--- config.mk ---
export PLATFORM = ihp-sg13g2
export DESIGN_NAME = imem_loader
export DESIGN_NICKNAME = d
export VERILOG_FILES = /design/src/rtl/imem_loader_pkg.sv /design/src/rtl/imem_loader_checksum.sv /design/src/rtl/imem_loader.sv
export SDC_FILE = /design/constraint.sdc
export NUM_CORES = 1
export LEC_CHECK = 0
export BUFFER_PORTS_ARGS = -buffer_cell sg13g2_buf_2
export CELL_PAD_IN_SITES_DETAIL_PLACEMENT = 2
export CELL_PAD_IN_SITES_GLOBAL_PLACEMENT = 2
export CORE_UTILIZATION = 30
export DETAILED_ROUTE_END_ITERATION = 10
export MAX_ROUTING_LAYER = Metal4
export PLACE_DENSITY_LB_ADDON = 0.1
export SYNTH_ARGS = -nofsm -noshare
export SYNTH_HDL_FRONTEND = slang
export SYNTH_SLANG_ARGS = --single-unit
export TNS_END_PERCENT = 1
--- constraint.sdc ---
create_clock -name clk -period 1.2 [get_ports clk]
set_clock_uncertainty 0.2 [all_clocks]
set_input_delay 0 -clock clk [delete_from_list [all_inputs] [get_ports clk]]
set_output_delay 0 -clock clk [all_outputs]
set_load 0.03 [all_outputs]
--- src/rtl/imem_loader_pkg.sv ---
// Shared types and constants for the instruction-memory boot loader.
// Optional checksum feature: IMEM_LOADER_CHECKSUM_EN.
package imem_loader_pkg;

  localparam int INSTR_W = 32;
  localparam int IMEM_DEPTH_DEFAULT = 32;

  typedef enum logic [2:0] {
    S_IDLE,
    S_LOAD,
    S_CHECK,
    S_DONE,
    S_RUN,
    S_ERROR
  } loader_state_t;

endpackage

--- src/rtl/imem_loader_checksum.sv ---
// Running modulo-2^32 sum of loaded words with clear, add and compare.
// Only instantiated when IMEM_LOADER_CHECKSUM_EN is defined.
module imem_checksum
  import imem_loader_pkg::*;
(
  input  logic               clk,
  input  logic               reset,
  input  logic               clr,
  input  logic               add,
  input  logic [INSTR_W-1:0] add_data,
  input  logic [INSTR_W-1:0] cmp_data,
  output logic               match
);

  logic [INSTR_W-1:0] sum_q;
  logic [INSTR_W-1:0] sum_d;

  always_comb begin
    sum_d = sum_q;
    if (clr) begin
      sum_d = '0;
    end else if (add) begin
      sum_d = sum_q + add_data;
    end
  end

  always_ff @(posedge clk) begin
    if (reset) begin
      sum_q <= '0;
    end else begin
      sum_q <= sum_d;
    end
  end

  assign match = (sum_q == cmp_data);

endmodule

--- src/rtl/imem_loader.sv ---
// Boot loader: streams words into imem, then releases the core.
// Define IMEM_LOADER_CHECKSUM_EN for a trailing checksum beat.
module imem_loader
  import imem_loader_pkg::*;
#(
  parameter int DEPTH  = IMEM_DEPTH_DEFAULT,
  parameter int ADDR_W = $clog2(DEPTH)
) (
  input  logic               clk,
  input  logic               reset,
  input  logic               start,
  input  logic               word_valid,
  input  logic [INSTR_W-1:0] word_data,
  input  logic               word_last,
  output logic               word_ready,
  output logic               mem_we,
  output logic [ADDR_W-1:0]  mem_waddr,
  output logic [INSTR_W-1:0] mem_wdata,
  output logic               core_run,
  output logic [ADDR_W:0]    load_count,
  output logic               busy,
  output logic               overflow_err,
  output logic               checksum_err
);

  localparam logic [ADDR_W-1:0] LAST_ADDR = ADDR_W'(DEPTH - 1);
  localparam logic [ADDR_W:0]   MAX_CNT   = (ADDR_W+1)'(DEPTH);

  loader_state_t      state_q, state_d;
  logic [ADDR_W-1:0]  addr_q, addr_d;
  logic [ADDR_W:0]    cnt_q, cnt_d;
  logic               we_q, we_d;
  logic [ADDR_W-1:0]  waddr_q, waddr_d;
  logic [INSTR_W-1:0] wdata_q, wdata_d;
  logic               ready_q, ready_d;
  logic               run_q, run_d;
  logic               busy_q, busy_d;
  logic               ovf_q, ovf_d;
  logic               cks_q, cks_d;
  logic               accept;
  logic               cks_clr;
  logic               cks_add;

`ifdef IMEM_LOADER_CHECKSUM_EN
  logic cks_match;

  imem_checksum u_checksum (
    .clk      (clk),
    .reset    (reset),
    .clr      (cks_clr),
    .add      (cks_add),
    .add_data (word_data),
    .cmp_data (word_data),
    .match    (cks_match)
  );
`else
  logic unused_cks;
  assign unused_cks = cks_clr | cks_add;
`endif

  assign accept = word_valid && ready_q;

  always_comb begin
    state_d = state_q;
    addr_d  = addr_q;
    cnt_d   = cnt_q;
    we_d    = 1'b0;
    waddr_d = waddr_q;
    wdata_d = wdata_q;
    ovf_d   = ovf_q;
    cks_d   = cks_q;
    cks_clr = 1'b0;
    cks_add = 1'b0;

    unique case (state_q)
      S_IDLE, S_RUN, S_ERROR: begin
        if (start) begin
          state_d = S_LOAD;
          addr_d  = '0;
          cnt_d   = '0;
          ovf_d   = 1'b0;
          cks_d   = 1'b0;
          cks_clr = 1'b1;
        end
      end
      S_LOAD: begin
        if (accept) begin
          we_d    = 1'b1;
          waddr_d = addr_q;
          wdata_d = word_data;
          cks_add = 1'b1;
          // Hold the address at the top so it never wraps.
          if (addr_q != LAST_ADDR) addr_d = addr_q + 1'b1;
          if (cnt_q != MAX_CNT) cnt_d = cnt_q + 1'b1;
          if (word_last) begin
`ifdef IMEM_LOADER_CHECKSUM_EN
            state_d = S_CHECK;
`else
            state_d = S_DONE;
`endif
          end else if (addr_q == LAST_ADDR) begin
            state_d = S_ERROR;
            ovf_d   = 1'b1;
          end
        end
      end
      S_CHECK: begin
`ifdef IMEM_LOADER_CHECKSUM_EN
        if (accept) begin
          if (cks_match) begin
            state_d = S_DONE;
          end else begin
            state_d = S_ERROR;
            cks_d   = 1'b1;
          end
        end
`else
        state_d = S_IDLE;
`endif
      end
      S_DONE: state_d = S_RUN;
      default: state_d = S_IDLE;
    endcase

    ready_d = (state_d == S_LOAD) || (state_d == S_CHECK);
    run_d   = (state_d == S_RUN);
    busy_d  = (state_d == S_LOAD) || (state_d == S_CHECK) ||
              (state_d == S_DONE);
  end

  always_ff @(posedge clk) begin
    if (reset) begin
      state_q <= S_IDLE;
      addr_q  <= '0;
      cnt_q   <= '0;
      we_q    <= 1'b0;
      waddr_q <= '0;
      wdata_q <= '0;
      ready_q <= 1'b0;
      run_q   <= 1'b0;
      busy_q  <= 1'b0;
      ovf_q   <= 1'b0;
      cks_q   <= 1'b0;
    end else begin
      state_q <= state_d;
      addr_q  <= addr_d;
      cnt_q   <= cnt_d;
      we_q    <= we_d;
      waddr_q <= waddr_d;
      wdata_q <= wdata_d;
      ready_q <= ready_d;
      run_q   <= run_d;
      busy_q  <= busy_d;
      ovf_q   <= ovf_d;
      cks_q   <= cks_d;
    end
  end

  assign word_ready   = ready_q;
  assign mem_we       = we_q;
  assign mem_waddr    = waddr_q;
  assign mem_wdata    = wdata_q;
  assign core_run     = run_q;
  assign load_count   = cnt_q;
  assign busy         = busy_q;
  assign overflow_err = ovf_q;
  assign checksum_err = cks_q;

endmodule

==> results of run 1 <==
[power by group through the flow]
stage,combinational [mW],clock (mW),sequential [mW]
CTS,0.318,0.733,2.56
finish,0.333,0.710,2.56
detailed placement,0.235,0,2.60
global route,0.366,0.811,2.56
floorplan,0.102,0,2.63
global placement,0.231,0,2.60
[cells by family (layout without fill, tap and decap cells)]
| family | after synthesis | in the layout |
|---|---|---|
| other | 2 | 57 |
| and+or+nand+nor | 123 | 123 |
| muxes | 6 | 6 |
| buffers and inverters | 28 | 189 |
| AOI/OAI and AO/OA | 58 | 58 |
| DFF | 56 | 56 |
[registers in the layout (all words and copies together) (netlist names), 3 cells and up]
signal / count
load_count: 6
state_q: 3
mem_waddr: 5
mem_wdata: 32
addr_q: 5
[through the flow]
stage | area (µm²) | hold WS, ps | power [mW] | cells | setup TNS, ps
2_1_floorplan | 5130 | -97.5 | 2.73 | 328 | 0
3_3_place_gp | 6070 | -28.9 | 2.83 | 434 | -362
3_5_place_dp | 6070 | -22.4 | 2.84 | 434 | -1230
4_1_cts | 6900 | 90.1 | 3.61 | 488 | -155
5_1_grt | 7040 | 89.0 | 3.74 | 489 | -4450
6_report | 7040 | 99.8 | 3.60 | 489 | -1170
[layout make-up]
class,count,area [µm²],share of cell area
Inverter,10,54.4,0.00773
Timing Repair Buffer,170,1940,0.275
Multi-Input combinational cell,187,1760,0.250
Clock buffer,9,131,0.0186
Sequential cell,56,2750,0.390
Tie cell,57,414,0.0587
[routing by layer]
layer	track usage	up-vias	share of wire
Metal1	-	1332	-
Metal2	0.178	1047	0.60
Metal3	0.0932	13	0.40
Metal4	0	0	0.0052
Metal5	-	-	0
[synth_stat cells (3+ instances only)]
cell      instances
a21o_1            3
dfrbpq_1         56
buf_4             3
a21oi_1          45
nor3_1            5
a221oi_1          3
mux2_1            4
o21ai_1           7
nor2_1           10
buf_2             4
nand3_1           5
buf_8             4
and2_1            5
inv_1            10
buf_1             7
nor4_1            4
nand2_1          80
[worst max-delay path: cells and delay by family (launching register included)]
kind	cells	cell delay [ps]
compound gates	1	60
simple gates	3	320
buf+inv	3	330
flops	1	210
[repair_timing]
| action | CTS | global route |
|---|---|---|
| resized for setup | 11 | 22 |
| setup endpoints to repair | 41 | 50 |
| pin swaps | 4 | 5 |
| hold endpoints to repair | 52 | 0 |
| hold buffers | 36 | 0 |
| setup buffers | 9 | 1 |
[worst paths after layout]
check / from / endpoint / slack [ps]
setup / recovery: state_q[0] / mem_wdata[18] / -40
hold / removal: overflow_err / overflow_err / 100
setup reg to reg: state_q[0] / mem_wdata[18] / -40
hold reg to reg: overflow_err / overflow_err / 100
==> results.md, run 1 <==
* Critical path type: reg -> reg
* Metal3 WL post-DR at 4830 µm
* Die height at 161 µm
* Number of nets in the layout at 528
* WL per Instance at 24.9 µm
* Critical Path Sink Type: flip-flop
* Cells after synthesis at 273
* Hold path depth at 2
* Leakage power at 534 nW
* Io pins at 86
* Power share of the clock group at 0.197
* Top_reg_cell synth: dfrbpq_1
* Tcrit/Tclk final at 1.03
* Number of synthesized register bits at 56
* Core box area at 0.0151 mm²
* Hold Vio Cnt, Final at 0
* CP max stage delay at 210 ps
* CTS Buf Count at 9
* Slowest CP cell: dfrbpq_2
* Reg2Reg Depth at 7
* Critical path's most frequent cell: buf_2
* RSZ-0062 raised after global routing: true
* Well tap count at 0
* Initial core utilization at 0.313
* Filler cell count at 986
* Power per Cell Area at 512 mW/mm²
* Routed Antenna Nets at 0
* Switching part of the total at 0.168
* Skew-Pair Late Insertion Delay at 250 ps
* Mean Syn Cell Area at 17.3 µm²
* DPL Wire Length at 8740 µm
* Post-synthesis sequential area ratio at 0.580
* Top cell type's share of synthesized area at 0.580
* Comb power frac at 0.092
* Critical Path AT at 1170 ps
* Int Power at 3.00 mW
* PnR worst setup slack at -40.5 ps
* Clk slew on worst S/H paths at 60 ps
* Compound-cell area share of the yosys netlist at 0.117
* Cell Chain, Critical Path: nor2b_2 -> buf_2 -> nand3_1 -> buf_4 -> buf_2 -> nand2_1 -> a21oi_1
* Metal4 WL post-DR at 63 µm
* Vias in the first global route at 2,803
* CTS tree: built
* Main area contributors after synthesis: dfrbpq_1 (58%), nand2_1 (12%), a21oi_1 (8.6%), buf_8 (2.0%), mux2_1 (1.5%)
* Final slew viol count at 0
* Final Wtd Congestion at 0.609
* Yosys Warn Count at 1
* Max-fanout violation count at 0
* WL Metal2 at 7290 µm
* Highest clock rate at 806 MHz
* Commonest non-fill, non-tap cell in the layout: buf_2
* Site row count at 32
* Simple logic cell fraction of the synthesized area at 0.217
* Critical Path Fanout Max at 4
* Setup Viol. Count Final at 42
* Clock tree buffer depth at 2
* Initial antenna violation count at 0
* Final core occ at 0.466
* Commonest non-fill, non-tap cells in the layout: buf_2 (98), nand2_1 (75), tiehi (56)
* First-pass GRT wire length at 19,200 µm
* Slew HR at 0.919
* Routed vias at 2,392
* Reg power frac at 0.711
* Post-synthesis mux area share at 0.0238
* Final period demand of the worst path at 1240 ps
* CP required at 1130 ps
* Final WL at 12,200 µm
* DR iter-0 viols at 79
* Number of H-tree levels at 3
* Status: finished with violations
* Worst-Margin Slew at 204 ps
* VDD IR max at 0.00886 V
* Number of port buffers at 84
* Count of cell types in the netlist at 31
* Max-cap violations at 0
* Pre-CTS setup slack at -62.3 ps
* CTS root buf: buf_4
* GRT Overall Usage at 0.0905
* Area delta synth->final at 49.0%
* Pre-antenna DRT Iters at 4
* Failing checks: setup timing
* Pin count of the biggest net entering global routing at 9
* Share of cells above drive strength 1 at 0.290
* Cell type with the highest aggregate area in the netlist: dfrbpq_1
* XOR/XNOR share of the synthesized area at 0
* Die ar. at 0.0258 mm²
* Largest family of logic cells by synthesized area: simple AND/OR/NAND/NOR gates
* Cell area after synthesis at 0.00473 mm²
* Die Width at 161 µm
* Startpoint class of the critical path: flip-flop
* Diodes inserted at 0
* P_sw at 0.606 mW
* HP Class: reg -> reg
* CTS sink cnt at 56
* DRC at 0
* Global route overflow at 0
* Vias per cell at 4.89
(Power assumes the default switching activity.)
==> inputs of run 2 (changes only) <==
--- a/config.mk
+++ b/config.mk
@@ -12,6 +12,7 @@
 export DETAILED_ROUTE_END_ITERATION = 10
 export MAX_ROUTING_LAYER = Metal4
 export PLACE_DENSITY_LB_ADDON = 0.1
+export SKIP_LAST_GASP = 1
 export SYNTH_ARGS = -nofsm -noshare
 export SYNTH_HDL_FRONTEND = slang
 export SYNTH_SLANG_ARGS = --single-unit
==> run 2 against run 1 <==
  * The flow still finishes with violations (setup timing)
  * Die area unchanged
  * Hold slack improved by 2.2 ps
  * Cell count up 0.41%
  * Sequential cell count unchanged
  * Register-to-register slack about the same
  * Critical path type unchanged
  * Largest power group unchanged
  * Highest routed layer unchanged
==> results.md, run 2 (synthesis results as in run 1) <==
* Clk slew on worst S/H paths at 60 ps
* Share of cells above drive strength 1 at 0.279
* Pin count of the biggest net entering global routing at 9
* Power per Cell Area at 512 mW/mm²
* Filler cell count at 986
* Hold Vio Cnt, Final at 0
* Max-fanout violation count at 0
* Well tap count at 0
* Number of flip-flops in the largest register at 32
* DR iter-0 viols at 77
* Vias per cell at 4.91
* Post-Layout Cell Count at 491
* GRT Overall Usage at 0.0901
* CP delay by family, top: simple AND/OR/NAND/NOR gates
* CP required at 1130 ps
* Number of nets in the layout at 530
* Tcrit/Tclk final at 1.03
* Max-cap violations at 0
* Final Cell Area at 0.00702 mm²
* Critical Path Sink Type: flip-flop
* Post-DP Area at 0.00607 mm²
* Final slew viol count at 0
* Buffers and inverters on the worst path at 0
* Vias in the first global route at 2,797
* Number of port buffers at 84
* Cell Chain, Critical Path: nor2b_2 -> mux2_2 -> nor4_1 -> a21o_1
* CP max stage delay at 260 ps
* DPL Wire Length at 8740 µm
* Status: finished with violations
* Highest clock rate at 806 MHz
* Crit. Startpoint: state_q[0]
* Io pins at 86
* CTS sink cnt at 56
* Die ar. at 0.0258 mm²
* Setup TNS at -872 ps
* Multi-input gate area at 0.00173 mm²
* Hold slack at 102 ps
* First-pass GRT wire length at 19,100 µm
* Pre-antenna DRT Iters at 4
* Initial antenna violation count at 0
* RSZ-0062 raised after global routing: true
* WL Metal2 at 7040 µm
* VDD IR max at 0.00886 V
* CTS tree: built
* Slew HR at 0.917
* Critical path type: reg -> reg
* Area delta synth->final at 48.6%
* Slowest CP cell: mux2_2
* WL per Instance at 24.4 µm
* Startpoint class of the critical path: flip-flop
* Metal4 WL post-DR at 29 µm
* Register area at 0.00275 mm²
* Critical Path Fanout Max at 7
* Skew-Pair Late Insertion Delay at 250 ps
* Die Width at 161 µm
* Final core occ at 0.465
* Hold_sp: mem_waddr[3]
* DRC at 0
* PnR worst setup slack at -40.1 ps
* CTS root buf: buf_4
* Critical Path AT at 1170 ps
* Number of H-tree levels at 3
* Clock tree buffer depth at 2
* Core box area at 0.0151 mm²
* Cells after DPL at 434
* Failing checks: setup timing
* CTS Buf Count at 9
* Routed Antenna Nets at 0
* Initial core utilization at 0.313
* Leakage power at 534 nW
* Site row count at 32
* Final Wtd Congestion at 0.609
* Diodes inserted at 0
* Global route overflow at 0
* Final period demand of the worst path at 1240 ps
* Critical R2R Launch: state_q[0]
* Metal3 WL post-DR at 4910 µm
* Final WL at 12,000 µm
* Commonest non-fill, non-tap cells in the layout: buf_2 (98), nand2_1 (77), tiehi (56)
* Worst-Margin Slew at 209 ps
* Routed vias at 2,413
* Die height at 161 µm
* Setup Viol. Count Final at 43
* Commonest non-fill, non-tap cell in the layout: buf_2
* HP Class: reg -> reg
==> run 2: cell types whose count changed in the layout (fill, tap and decap cells not counted), sizes merged <==
cell  change
buf       +2
==> run 2: where the power goes <==
part | total [mW] | internal [mW] | switching (mW)
Combinational | 0.332 | 0.169 | 0.162
Clock | 0.705 | 0.278 | 0.427
Sequential | 2.56 | 2.55 | 0.0109
Total | 3.60 | 3.00 | 0.600
==> run 2: worst register-to-register path: stages, from the launching register on <==
cell and delay (ps):
dfrbpq_2 200, nor2b_2 120, mux2_2 260, nor4_1 220, a21o_1 130
==> run 2: layout make-up <==
cell class	instances	area share
Inverter	10	0.00775
Clock buffer	9	0.0186
Multi-Input combinational cell	187	0.247
Tie cell	57	0.0589
Sequential cell	56	0.391
Timing Repair Buffer	172	0.277
==> run 2: per-stage QoR <==
step,setup slack (ps),total power [mW]
final,-40.1,3.60
after CTS,-18.1,3.61
after detailed placement,-62.3,2.84
after floorplan,11.6,2.73
after global placement,-30.3,2.83
after global routing,-97.9,3.73
==> run 2: worst paths after layout <==
check | end | slack (ps) | cells after the start
max | addr_q[4] | -40 | 4
min | mem_waddr[3] | 100 | 2
min reg2reg | mem_waddr[3] | 100 | 2
max reg2reg | addr_q[4] | -40 | 4
==> run 2: metal layers <==
layer / vias up / global-route usage / share of wire
Metal1: 1340 / - / -
Metal2: 1064 / 0.176 / 0.59
Metal4: 0 / 0 / 0.0024
Metal5: - / - / 0
Metal3: 9 / 0.0932 / 0.41
==> run 2: what timing repair did <==
item,4_1_cts,5_1_grt
hold buffers,36,0
resized for setup,8,18
setup buffers,9,3
pin swaps,3,2
hold endpoints to repair,52,0
setup endpoints to repair,41,50
==> inputs of run 3 (changes only) <==
--- a/config.mk
+++ b/config.mk
@@ -8,6 +8,7 @@
 export BUFFER_PORTS_ARGS = -buffer_cell sg13g2_buf_2
 export CELL_PAD_IN_SITES_DETAIL_PLACEMENT = 2
 export CELL_PAD_IN_SITES_GLOBAL_PLACEMENT = 2
+export CORE_ASPECT_RATIO = 0.75
 export CORE_UTILIZATION = 30
 export DETAILED_ROUTE_END_ITERATION = 10
 export MAX_ROUTING_LAYER = Metal4
==> run 3 against run 2 <==
  * The run still ends with setup timing unresolved
  * Non-clock buffer count decreased by 8
  * Cell area fell by 0.77%
  * Global-route usage decreased by 0.14 points
  * Critical path type unchanged
  * Largest cell class unchanged
==> results.md, run 3 (synthesis results as in run 1) <==
* Status: finished with violations
* Failing checks: setup timing
* Io pins at 86
* Max-cap violations at 0
* Hold Vio Cnt, Final at 0
* Routed Antenna Nets at 0
* Well tap count at 0
* Startpoint class of the critical path: flip-flop
* Filler cell count at 1,037
* CTS root buf: buf_8
* DRC at 0
* CTS Buf Count at 9
* Initial core utilization at 0.309
* Final period demand of the worst path at 1260 ps
* Initial antenna violation count at 0
* Vias in the first global route at 2,727
* Number of H-tree levels at 3
* Critical Path Fanout Max at 8
* HP Class: in -> reg
* Multi-input gate area at 0.00173 mm²
* Highest clock rate at 792 MHz
* Slew HR at 0.917
* Tcrit/Tclk final at 1.05
* Number of port buffers at 84
* Cells after DPL at 434
* PnR worst setup slack at -62.3 ps
* WL per Instance at 24.9 µm
* Final slew viol count at 0
* Hold slack at 32.1 ps
* Clock tree buffer depth at 2
* CTS tree: built
* First-pass GRT wire length at 18,400 µm
* Die Width at 180 µm
* Pin count of the biggest net entering global routing at 9
* DR iter-0 viols at 126
* CTS sink cnt at 56
* Leakage power at 545 nW
* Register area at 0.00275 mm²
* Max-fanout violation count at 0
* Diodes inserted at 0
* CP required at 1050 ps
* RSZ-0062 raised after global routing: true
* Final WL at 12,000 µm
* Die height at 144 µm
* Site row count at 28
* Power per Cell Area at 561 mW/mm²
* VDD IR max at 0.00903 V
* Global route overflow at 0
* Setup TNS at -1300 ps
* Core box area at 0.0153 mm²
* Overall Power at 3.91 mW
* Clk slew on worst S/H paths at 30 ps
* Skew-Pair Late Insertion Delay at 180 ps
* GRT Overall Usage at 0.0887
* Area delta synth->final at 47.4%
* Critical Path Sink Type: flip-flop
* Die ar. at 0.0259 mm²
* Post-Layout Cell Count at 483
* Critical path type: reg -> reg
* Critical Path AT at 1110 ps
* Routed vias at 2,337
* Vias per cell at 4.84
* Number of flip-flops in the largest register at 32
* Commonest non-fill, non-tap cells in the layout: buf_2 (93), nand2_1 (78), tiehi (56)
* DPL Wire Length at 9140 µm
* Final Wtd Congestion at 0.649
* Share of cells above drive strength 1 at 0.267
* Commonest non-fill, non-tap cell in the layout: buf_2
* Pre-antenna DRT Iters at 4
* Worst-Margin Slew at 208 ps
* Number of nets in the layout at 522
* Setup Viol. Count Final at 43
run 3: cell type report:
| cell class | count | area share |
|---|---|---|
| clock buffers | 9 | 0.0305 |
| inverters | 10 | 0.00781 |
| multi-input cells | 187 | 0.248 |
| flip-flops and latches | 56 | 0.394 |
| tie cells | 57 | 0.0594 |
| repair buffers | 164 | 0.260 |
run 3: worst paths after layout:
kind,startpoint,end,slack [ps],cells after the start
worst max register to register,state_q[2],mem_wdata[1],-60,7
worst min register to register,overflow_err,overflow_err,90,2
worst max-delay path,state_q[2],mem_wdata[1],-60,7
worst min-delay path,word_valid,mem_wdata[12],30,6
run 3: routing by layer:
metal	track usage	wire, µm	vias to the layer above
Metal5	-	0	-
Metal1	-	-	1323
Metal3	0.101	5190	4
Metal4	0	5	0
Metal2	0.161	6820	1010
run 3: stage by stage:
| stage | setup slack, ps | utilization | area (µm²) |
|---|---|---|---|
| floorplan | 11.6 | - | 5130 |
| finish | -62.3 | 0.456 | 6970 |
| global placement | -43.3 | 0.396 | 6060 |
| global route | -125 | 0.456 | 6970 |
| CTS | -37.0 | 0.451 | 6890 |
| detailed placement | -89.6 | 0.396 | 6060 |
run 3: power breakdown:
group          internal, mW  switching (mW)
Combinational         0.161           0.159
Sequential             2.57          0.0122
Clock                 0.553           0.459
run 3: timing repair:
item,in CTS,in global routing
hold buffers,35,0
setup buffers,3,3
endpoints found under the hold margin,43,0
pin swaps,5,2
endpoints found under the setup margin,43,52
resized for setup,5,14
gates cloned,0,0
run 3: critical path, cell delays in order (launching register included):
cell and delay [ps]:
dfrbpq_2 200, nand2b_2 130, nor3_2 180, buf_2 130, buf_8 80, buf_2 80, nand2_1 60, a21oi_2 70
